<file path="src/rtl/plot_scheduler_pkg.sv">
// Shared screen geometry, scheduler states and colour constants for the
// framebuffer write-port scheduler.
package plot_scheduler_pkg;

  localparam int unsigned SCREEN_W    = 160;
  localparam int unsigned SCREEN_H    = 120;
  localparam int unsigned PIXELS      = SCREEN_W * SCREEN_H;
  localparam int unsigned ROM_LATENCY = 1;

  localparam int unsigned X_W      = 8;
  localparam int unsigned Y_W      = 7;
  localparam int unsigned ADDR_W   = 15;
  localparam int unsigned COLOUR_W = 3;

  typedef enum logic [1:0] {
    IDLE,
    FILL,
    DRAIN,
    PIXEL
  } state_t;

  localparam logic [COLOUR_W-1:0] BLACK = 3'b000;
  localparam logic [COLOUR_W-1:0] RED   = 3'b100;
  localparam logic [COLOUR_W-1:0] CYAN  = 3'b011;
  localparam logic [COLOUR_W-1:0] WHITE = 3'b111;

  function automatic logic on_screen(input logic [X_W-1:0] px, input logic [Y_W-1:0] py);
    return (px < X_W'(SCREEN_W)) && (py < Y_W'(SCREEN_H));
  endfunction

endpackage

</file>
<file path="src/rtl/plot_scheduler_raster_counter.sv">
// Raster-order x/y counter: x runs 0..SCREEN_W-1 inner, y 0..SCREEN_H-1 outer,
// with synchronous clear/enable and a flag on the final pixel.
module raster_counter
  import plot_scheduler_pkg::*;
(
  input  logic           clock,
  input  logic           reset,
  input  logic           clear,
  input  logic           enable,
  output logic [X_W-1:0] x,
  output logic [Y_W-1:0] y,
  output logic           last
);

  logic x_end;
  logic y_end;

  assign x_end = (x == X_W'(SCREEN_W - 1));
  assign y_end = (y == Y_W'(SCREEN_H - 1));
  assign last  = x_end && y_end;

  always_ff @(posedge clock) begin
    if (reset || clear) begin
      x <= '0;
      y <= '0;
    end else if (enable) begin
      if (x_end) begin
        x <= '0;
        y <= y_end ? '0 : y + 1'b1;
      end else begin
        x <= x + 1'b1;
      end
    end
  end

endmodule

</file>
<file path="src/rtl/plot_scheduler.sv">
// Arbitrates the single framebuffer write port between a full-screen redraw
// from the image ROM and single-pixel write requests.
module plot_scheduler
  import plot_scheduler_pkg::*;
(
  input  logic                clock,
  input  logic                reset,
  input  logic                fill_req,
  output logic                fill_busy,
  output logic                fill_done,
  input  logic                px_req,
  input  logic [X_W-1:0]      px_x,
  input  logic [Y_W-1:0]      px_y,
  input  logic [COLOUR_W-1:0] px_colour,
  output logic                px_ack,
  output logic [ADDR_W-1:0]   rom_addr,
  input  logic [COLOUR_W-1:0] rom_data,
  output logic                plot,
  output logic [X_W-1:0]      x,
  output logic [Y_W-1:0]      y,
  output logic [COLOUR_W-1:0] colour
);

  state_t                state;
  logic                  fill_pending;
  logic                  colour_from_rom;
  logic [COLOUR_W-1:0]   pixel_colour;
  logic                  cnt_clear;
  logic                  cnt_enable;
  logic                  cnt_last;
  logic [X_W-1:0]        cnt_x;
  logic [Y_W-1:0]        cnt_y;

  // Counter rests at (0,0) whenever no redraw is scanning, so FILL always starts there.
  assign cnt_clear  = (state != FILL);
  assign cnt_enable = (state == FILL) && !cnt_last;

  raster_counter u_raster (
    .clock  (clock),
    .reset  (reset),
    .clear  (cnt_clear),
    .enable (cnt_enable),
    .x      (cnt_x),
    .y      (cnt_y),
    .last   (cnt_last)
  );

  always_ff @(posedge clock) begin
    if (reset) begin
      state           <= IDLE;
      fill_pending    <= 1'b0;
      plot            <= 1'b0;
      px_ack          <= 1'b0;
      fill_busy       <= 1'b0;
      fill_done       <= 1'b0;
      colour_from_rom <= 1'b0;
      x               <= '0;
      y               <= '0;
      pixel_colour    <= BLACK;
      rom_addr        <= '0;
    end else begin
      plot            <= 1'b0;
      px_ack          <= 1'b0;
      fill_done       <= 1'b0;
      colour_from_rom <= 1'b0;
      unique case (state)
        IDLE: begin
          if (px_req) begin
            state        <= PIXEL;
            px_ack       <= 1'b1;
            plot         <= on_screen(px_x, px_y);
            x            <= px_x;
            y            <= px_y;
            pixel_colour <= px_colour;
            fill_pending <= fill_req;
          end else if (fill_req) begin
            state     <= FILL;
            fill_busy <= 1'b1;
            rom_addr  <= '0;
          end
        end
        PIXEL: begin
          if (fill_pending || fill_req) begin
            state        <= FILL;
            fill_busy    <= 1'b1;
            rom_addr     <= '0;
            fill_pending <= 1'b0;
          end else begin
            state <= IDLE;
          end
        end
        FILL: begin
          // Coordinates trail rom_addr by the ROM latency so they meet rom_data.
          plot            <= 1'b1;
          colour_from_rom <= 1'b1;
          x               <= cnt_x;
          y               <= cnt_y;
          if (cnt_last) begin
            state     <= DRAIN;
            fill_done <= 1'b1;
          end else begin
            rom_addr <= rom_addr + 1'b1;
          end
        end
        DRAIN: begin
          state     <= IDLE;
          fill_busy <= 1'b0;
        end
        default: state <= IDLE;
      endcase
    end
  end

  // The ROM output is itself registered; redraw plots take it straight through.
  assign colour = colour_from_rom ? rom_data : pixel_colour;

endmodule

</file>
<file path="config.mk">
export PLATFORM = ihp-sg13g2
export DESIGN_NAME = plot_scheduler
export DESIGN_NICKNAME = d
export VERILOG_FILES = /design/src/rtl/plot_scheduler_pkg.sv /design/src/rtl/plot_scheduler_raster_counter.sv /design/src/rtl/plot_scheduler.sv
export SDC_FILE = /design/constraint.sdc
export NUM_CORES = 1
export LEC_CHECK = 0
export ABC_CLOCK_PERIOD_IN_PS = 2400
export BUFFER_PORTS_ARGS = -buffer_cell sg13g2_buf_2
export CORE_MARGIN = 20
export CORE_UTILIZATION = 50
export CTS_CLUSTER_DIAMETER = 30
export CTS_CLUSTER_SIZE = 4
export DETAILED_ROUTE_END_ITERATION = 10
export GPL_TIMING_DRIVEN = 1
export HOLD_SLACK_MARGIN = 0.02
export PLACE_DENSITY = 0.74
export RECOVER_POWER = 50
export REMOVE_ABC_BUFFERS = 1
export SLEW_MARGIN = 30
export SYNTH_ARGS = -nofsm -noshare
export SYNTH_HDL_FRONTEND = slang
export SYNTH_SLANG_ARGS = --single-unit
</file>
<file path="constraint.sdc">
create_clock -name clock -period 2.4 [get_ports clock]
set_input_delay 0.24 -clock clock [delete_from_list [all_inputs] [get_ports clock]]
set_output_delay 0.24 -clock clock [all_outputs]
set_load 0.01 [all_outputs]
</file>
# After elaboration in Yosys (flattened, before gate mapping)
# Index checks and enable logic that the tools add are counted.
[word_totals]
regBits = 56
input_bits = 25
out_inout_bits = 37
wordCells = 82
[op_classes]
n_addsub = 3
n_lt_le_gt_ge = 2
eq_ne = 13
mux = 29
n_bitwise = 2
n_reduce_logical = 20
[ops]
columns = ["op", "n"]
rows = [
  ["15-bit two-way mux", 4],
  ["15-bit one-hot mux with 3 select lines", 1],
  ["8-bit two-way mux", 2],
  ["8-bit one-hot mux with 2 select lines", 1],
  ["15-bit by 1-bit adder with 15-bit output, second input constant", 1],
  ["7-bit two-way mux", 2],
  ["7-bit one-hot mux with 2 select lines", 1],
  ["2-bit != test, second input constant", 6],
  ["1-bit two-way mux", 10],
  ["8-bit by 1-bit adder with 8-bit output, second input constant", 1],
  ["8-bit equality test, second input constant", 1],
  ["8-bit < comparator, second input constant", 1],
  ["2-bit one-hot mux with 4 select lines", 1],
  ["2-bit AND reduction", 4],
  ["7-bit by 1-bit adder with 7-bit output, second input constant", 1],
  ["7-bit equality test, second input constant", 1],
  ["7-bit < comparator, second input constant", 1],
  ["2-bit two-way mux", 3],
  ["3-bit nonzero test", 2],
  ["5-bit AND reduction", 1],
  ["2-bit equality test, second input constant", 2],
  ["1-bit one-hot mux with 2 select lines", 2],
  ["4-bit AND reduction", 1],
  ["2-bit nonzero test", 2],
  ["other kinds (12)", 17],
]

# Logic depth before layout (Yosys ltp)
# Gate-level depths: netlist of run 1.
[depth]
word_depth = 5
depth_mapped = 7
ltp_nobuf = 6

# By module
# A second synthesis of run 1 with hierarchy kept.
[unflattened]
cells_unflattened = 327
area_unflattened_um2 = 5335.9
[modules_own_cells]
columns = ["mod", "instances", "cells_per_inst", "area_each_um2"]
rows = [
  ["plot_scheduler", 1, 233, 3846.3],
  ["raster_counter", 1, 94, 1489.6],
]

# Least setup slack after synthesis of run 1
# OpenSTA, ideal clock, no wires.
[synth_path]
kind = "register -> register"
startpoint = "register u_raster.x[1]"
endpoint = "register rom_addr[8]"
setup_time_ps = 121
arrival_time_ps = 1055
t_required_ps = 2279
path_slack_ps = 1224
path_stages_with_launch = 8
n_path_buf = 2
period_less_slack_ps = 1176
cell_sequence = "dfrbpq_1 > nand4_1 > buf_4 > nor4_2 > a21o_1 > buf_4 > nor4_1 > or3_1"
[synth_via]
elab_chain_len = 4
[synth_rtl]
columns = ["item", "line", "text"]
rows = [
  ["from (decl)", "plot_scheduler_raster_counter.sv:10", "output logic [X_W-1:0] x,"],
  ["from (signal assigned)", "plot_scheduler_raster_counter.sv:31", "x <= x + 1'b1;"],
  ["8-bit equality test", "plot_scheduler_raster_counter.sv:18", "assign x_end = (x == X_W'(SCREEN_W - 1));"],
  ["1-bit logical AND", "plot_scheduler_raster_counter.sv:20", "assign last = x_end && y_end;"],
  ["2-bit != test (no source line)", "-", ""],
  ["5-bit AND reduction (no source line)", "-", ""],
  ["to (signal assigned)", "plot_scheduler.sv:102", "rom_addr <= rom_addr + 1'b1;"],
  ["to (decl)", "plot_scheduler.sv:16", "output logic [ADDR_W-1:0] rom_addr,"],
]
# Every way passes these cells.
# A chain may end at the register's enable or synchronous reset.

# Final worst setup path of run 1
[layout_path]
startpoint = "register u_raster.x[1]"
endpoint = "register rom_addr[7]"
# The elaborated chain is that of the path after synthesis.

==> impl_metrics.env, run 1 <==
export IMPL_outcome="completed"
export IMPL_netlist_instances=349
export IMPL_synthSimpleGateAreaFrac_pct=24.1
export IMPL_cts_buffers=9
export IMPL_firstDrtPassIters=4
export IMPL_synth_cell_types=35
export IMPL_power_leakage_uw=0.276
export IMPL_synth_flop_cell="dfrbpq_1"
export IMPL_antenna_found_initial=0
export IMPL_synth_avg_cell_area_um2=15.8
export IMPL_fp_dieH_um=145
export IMPL_metal3_length_mm=4.75
export IMPL_gr_usage_all_layers_pct=6.95
export IMPL_die_width_um=145
export IMPL_wire_per_inst_um=22.5
export IMPL_post_cts_resized=0
export IMPL_worstHoldStart="px_colour[1]"
export IMPL_yosys_warnings=1
export IMPL_final_util_pct=61.0
export IMPL_viasPerCell=5.84
export IMPL_synth_seq_area_share_pct=49.6
export IMPL_wirelength_metal2_mm=5.64
export IMPL_r2r_cells=5
export IMPL_cts_max_level=3
export IMPL_fmax_mhz=599
export IMPL_grt_pass1_vias=2775
export IMPL_yosysTopAreaCellShare_pct=49.6
export IMPL_slew_viol_final=0
export IMPL_post_cts_setup_buffer_count=0
export IMPL_tns_ns=0
export IMPL_path_class="reg -> reg"
export IMPL_synth_compound_area_share_pct=16.0
export IMPL_timing_rr_end="rom_addr[7]"
export IMPL_drtIter0Drc=133
export IMPL_wl_mm=10.7
export IMPL_holdPathStages=3
export IMPL_synth_xor_area_share_pct=2.36
export IMPL_yosysMostFrequentCell="dfrbpq_1"
export IMPL_synth_seq_cells=56
export IMPL_overflow=0
export IMPL_post_route_period_util_pct=69.5
export IMPL_fanout_violations=0
export IMPL_ctsHoldBuffers=0
export IMPL_slowest_stage="nand4_1"
export IMPL_placed_area_um2=6450
export IMPL_synth_comb_area_leader="simple AND/OR/NAND/NOR gates"
export IMPL_portBuffers=61
export IMPL_slew_headroom_pct=82.7
export IMPL_dieArea_um2=21100
export IMPL_fillers=617
export IMPL_dpl_hpwl_mm=8.58
export IMPL_cts_root_buf="buf_4"
export IMPL_ir_drop_mv=2.50
export IMPL_n_antenna_cell=0
export IMPL_worstPathCellList="nand4_1, nor4_2, a21o_1, a21oi_1, o21ai_1"
export IMPL_tightest_slew_ns=0.434
export IMPL_hp_class="in -> reg"
export IMPL_layout_min_cycle_time_ns=1.67
export IMPL_yosysTopAreaCell="dfrbpq_1"
export IMPL_synthTopCellsByArea="dfrbpq_1 (50%), o21ai_1 (7.1%), a221oi_1 (4.5%)"
export IMPL_maxCapViolCount=0
export IMPL_rsz0062_at_grt="false"
export IMPL_drcViolationCount=0
export IMPL_cts_tree="done"
export IMPL_coreArea_um2=10700
export IMPL_fin_nets=503
export IMPL_hold_end="pixel_colour[1]"
export IMPL_power_density_nw_per_um2=276
export IMPL_gp_congestion=0.555
export IMPL_dp_slack_ns=0.800
export IMPL_start_kind="flip-flop"
export IMPL_setup_violations=0
export IMPL_path_max_fanout=8
export IMPL_clkSinkCount=56
export IMPL_cts_clk_slew_worst_paths_ns=0.05
export IMPL_drive_gt1_share_pct=7.98
export IMPL_r2r_slack_ns=0.73
export IMPL_max_stage_delay_ns=0.40
export IMPL_ios=62
export IMPL_endpoint_kind="flip-flop"
export IMPL_synth_area_mux_share_pct=1.31
export IMPL_rows=27
export IMPL_initial_core_util_pct=51.8
export IMPL_arrival_ns=1.77
export IMPL_taps=0
export IMPL_area_growth_pct=17.7
export IMPL_fin_area_um2=6510
export IMPL_hold_viol_final=0
export IMPL_routed_wl_metal4_um=328
export IMPL_synth_commonest_cells="dfrbpq_1 (56), o21ai_1 (43), inv_1 (30), nand2_1 (27)"
export IMPL_cp_data_required_time_ns=2.50
export IMPL_skew_ns=0.00499
export IMPL_syn_area_um2=5530
export IMPL_timing_rr_start="u_raster.x[1]"
export IMPL_hold_ws_ns=0.175
export IMPL_ant_nets=0
export IMPL_grt_pass1_wl_mm=17.0
export IMPL_cts_buffer_depth=2
export IMPL_vias=2782
export IMPL_fin_ws_ns=0.731
export IMPL_clk_latency_ns=0.23
export IMPL_grt_max_degree=9
-- cell type report --
type	instances	area, um2	share of cell area, %
tie cells	56	406	6.24
repair buffers	83	644	9.89
clock buffers	9	131	2.01
inverters	30	163	2.51
flip-flops and latches	56	2740	42.1
multi-input cells	242	2420	37.2
-- logic make-up (layout without fill, tap and decap cells) --
family | Yosys count | after routing
and+or+nand+nor | 144 | 144
AOI/OAI and AO/OA | 85 | 85
DFF | 56 | 56
buffers and inverters | 50 | 122
xor gates and xnor gates | 9 | 9
muxes | 4 | 4
other | 1 | 56
-- cell usage in the layout, fill, tap and decap left out, types with 5 or more instances in the layout --
master	synthesis	final
buf_1	13	60
dfrbpq_1	56	56
tiehi	1	56
o21ai_1	43	43
inv_1	30	30
nand2_1	27	27
buf_2	2	23
nand3_1	20	20
nor2_1	20	20
a21oi_1	17	17
a221oi_1	17	17
nand2b_1	14	14
and2_1	14	14
nand4_1	13	13
nor3_1	9	9
buf_4	4	9
xor2_1	7	7
or4_1	5	5
nor4_1	5	5
a22oi_1	5	5
-- sequential cells by signal, indices dropped and copies added, names as in the netlist --
signal,flops
rom_addr,15
u_raster.x,8
x,8
u_raster.y,7
y,7
pixel_colour,3
state,2
colour_from_rom,1
fill_busy,1
fill_done,1
fill_pending,1
plot,1
px_ack,1
-- power by group --
group / switching (uW) / internal, uW / total, uW
registers: 14.1 / 1300 / 1320
clock network: 189 / 139 / 327
logic: 97.1 / 56.4 / 154
-- per-layer routing --
layer   global-route usage, %  share of wire, %  up-vias
Metal1                      -                 -     1472
Metal2                   18.4                53     1260
Metal3                   10.4                44       50
Metal4                      0               3.1        0
Metal5                      0                 0        -
-- how the worst max path moves through the flow --
stage | startpoint | end | slack (ns) | cells past startpoint
3_3_place_gp | u_raster.y[0] | rom_addr[2] | 0.85 | 5
3_5_place_dp | u_raster.x[1] | rom_addr[7] | 0.80 | 5
4_1_cts | u_raster.x[1] | rom_addr[7] | 0.77 | 5
5_1_grt | u_raster.x[1] | rom_addr[7] | 0.64 | 5
6_report | u_raster.x[1] | rom_addr[7] | 0.73 | 5
2_1_floorplan | state[0] | rom_addr[1] | 0.64 | 5
-- worst max-delay path: cells and delay by family (launching register included) --
kind	cells	cell delay [ns]
flops	1	0.24
compound gates	3	0.50
simple gates	2	0.80
-- per-stage QoR --
stage,power [uW],cells
5_1_grt,1870,476
3_3_place_gp,1490,467
2_1_floorplan,1420,384
6_report,1800,476
4_1_cts,1820,476
3_5_place_dp,1500,467
(Power assumes the default switching activity.)
==> run 2, diff against run 1 <==
- ABC_CLOCK_PERIOD_IN_PS: 2400 -> 1600
- clock period: 2.4 -> 1.6 ns (I/O delays scaled with it)
==> impl_metrics.env, run 2 (synthesis results as in run 1) <==
export IMPL_drive_gt1_share_pct=8.04
export IMPL_placed_area_um2=6520
export IMPL_reg_top3="rom_addr (15), u_raster.x (8), x (8)"
export IMPL_top_register="rom_addr"
export IMPL_overflow=0
export IMPL_initial_core_util_pct=51.8
export IMPL_hold_viol_final=0
export IMPL_start_kind="flip-flop"
export IMPL_cts_max_level=3
export IMPL_grt_max_degree=9
export IMPL_worst_path_buf_inv=2
export IMPL_layout_commonest_cell="buf_1"
export IMPL_cts_root_buf="buf_4"
export IMPL_gp_congestion=0.550
export IMPL_wl_mm=11.0
export IMPL_path_class="reg -> reg"
export IMPL_worstPathCellList="and3_2, nand4_1, buf_1, buf_1, o21ai_1, or4_1, nand3_1"
export IMPL_viasPerCell=5.83
export IMPL_ant_nets=0
export IMPL_power_density_nw_per_um2=411
export IMPL_fmax_mhz=705
export IMPL_fillers=601
export IMPL_critPathTopFamily="simple AND/OR/NAND/NOR gates"
export IMPL_grt_pass1_vias=2901
export IMPL_largest_reg_flops=15
export IMPL_taps=0
export IMPL_fin_cells=485
export IMPL_die_width_um=145
export IMPL_hp_class="in -> reg"
export IMPL_setup_violations=0
export IMPL_ctsHoldBuffers=0
export IMPL_path_max_fanout=5
export IMPL_clk_latency_ns=0.23
export IMPL_power_leakage_uw=0.275
export IMPL_coreArea_um2=10700
export IMPL_drcViolationCount=0
export IMPL_skew_ns=0.00351
export IMPL_arrival_ns=1.53
export IMPL_cts_buffer_depth=2
export IMPL_seq_area_um2=2740
export IMPL_clkSinkCount=56
export IMPL_ir_drop_mv=4.92
export IMPL_vias=2829
export IMPL_ios=62
export IMPL_area_growth_pct=18.9
export IMPL_post_cts_setup_buffer_count=0
export IMPL_slew_headroom_pct=84.6
export IMPL_wire_per_inst_um=22.6
export IMPL_post_cts_resized=0
export IMPL_endpoint_kind="flip-flop"
export IMPL_fp_dieH_um=145
export IMPL_antenna_found_initial=0
export IMPL_n_antenna_cell=0
export IMPL_dpl_cell_count=476
export IMPL_hold_ws_ns=0.0992
export IMPL_gr_usage_all_layers_pct=7.25
export IMPL_critPathMostFrequentCell="buf_1"
export IMPL_cts_buffers=9
export IMPL_fin_area_um2=6580
export IMPL_final_cell_mix="buf_1 (68), dfrbpq_1 (56), tiehi (56)"
export IMPL_grt_pass1_wl_mm=17.9
export IMPL_dpl_hpwl_mm=8.79
export IMPL_tightest_slew_ns=0.387
export IMPL_cts_tree="done"
export IMPL_portBuffers=61
export IMPL_max_stage_delay_ns=0.24
export IMPL_drtIter0Drc=229
export IMPL_outcome="completed"
export IMPL_dieArea_um2=21100
export IMPL_rsz0062_at_grt="false"
export IMPL_cts_clk_slew_worst_paths_ns=0.05
export IMPL_post_route_period_util_pct=88.7
export IMPL_maxCapViolCount=0
export IMPL_multiInputGateArea_um2=2420
export IMPL_firstDrtPassIters=4
export IMPL_fanout_violations=0
export IMPL_fin_nets=512
export IMPL_rows=27
export IMPL_slowest_stage="dfrbpq_1"
export IMPL_layout_min_cycle_time_ns=1.42
export IMPL_slew_viol_final=0
export IMPL_cp_data_required_time_ns=1.71
-- run 2: report_power, final --
| group | total (uW) | switching [uW] | internal, uW |
|---|---|---|---|
| Sequential | 1980 | 22.2 | 1950 |
| Combinational | 232 | 145 | 87.0 |
| Clock | 495 | 287 | 208 |
| Total | 2700 | 455 | 2250 |
-- run 2: worst register-to-register path, delay by kind of cell, from the launching register on --
family	cells	stage delay, ns
AND/OR/NAND/NOR	4	0.56
buffers and inverters	2	0.30
AO/OA/AOI/OAI	1	0.20
flip-flops	1	0.24
-- run 2: layout make-up --
| class | instances | share of cell area (%) |
|---|---|---|
| inverter | 30 | 2.48 |
| tie | 56 | 6.18 |
| sequential | 56 | 41.7 |
| clock buffer | 9 | 1.99 |
| timing repair buffer | 92 | 10.8 |
| multi-input combinational | 242 | 36.8 |
-- run 2: through the flow --
stage          power [uW]  util (%)  setup slack [ns]  TNS, ns
6_report             2700      61.6             0.181        0
5_1_grt              2800      61.6            0.0554        0
4_1_cts              2730      62.2             0.197        0
3_5_place_dp         2250      61.0             0.215        0
3_3_place_gp         2240      61.0             0.281        0
2_1_floorplan        2130         -            -0.161    -1.60
-- run 2: per-layer routing --
layer	part of all wire, %	wire length (um)	GRT usage, %
Metal2	53	5770	18.9
Metal5	0	0	0
Metal3	43	4700	11.1
Metal4	4.4	482	0
-- run 2: path summary, 6_finish.rpt --
path | start | to | slack (ns) | cells after the start
worst min register to register | y[2] | y[2] | 0.31 | 2
worst max register to register | u_raster.y[1] | rom_addr[14] | 0.18 | 7
worst min-delay path | px_colour[1] | pixel_colour[1] | 0.1 | 3
worst max-delay path | u_raster.y[1] | rom_addr[14] | 0.18 | 7
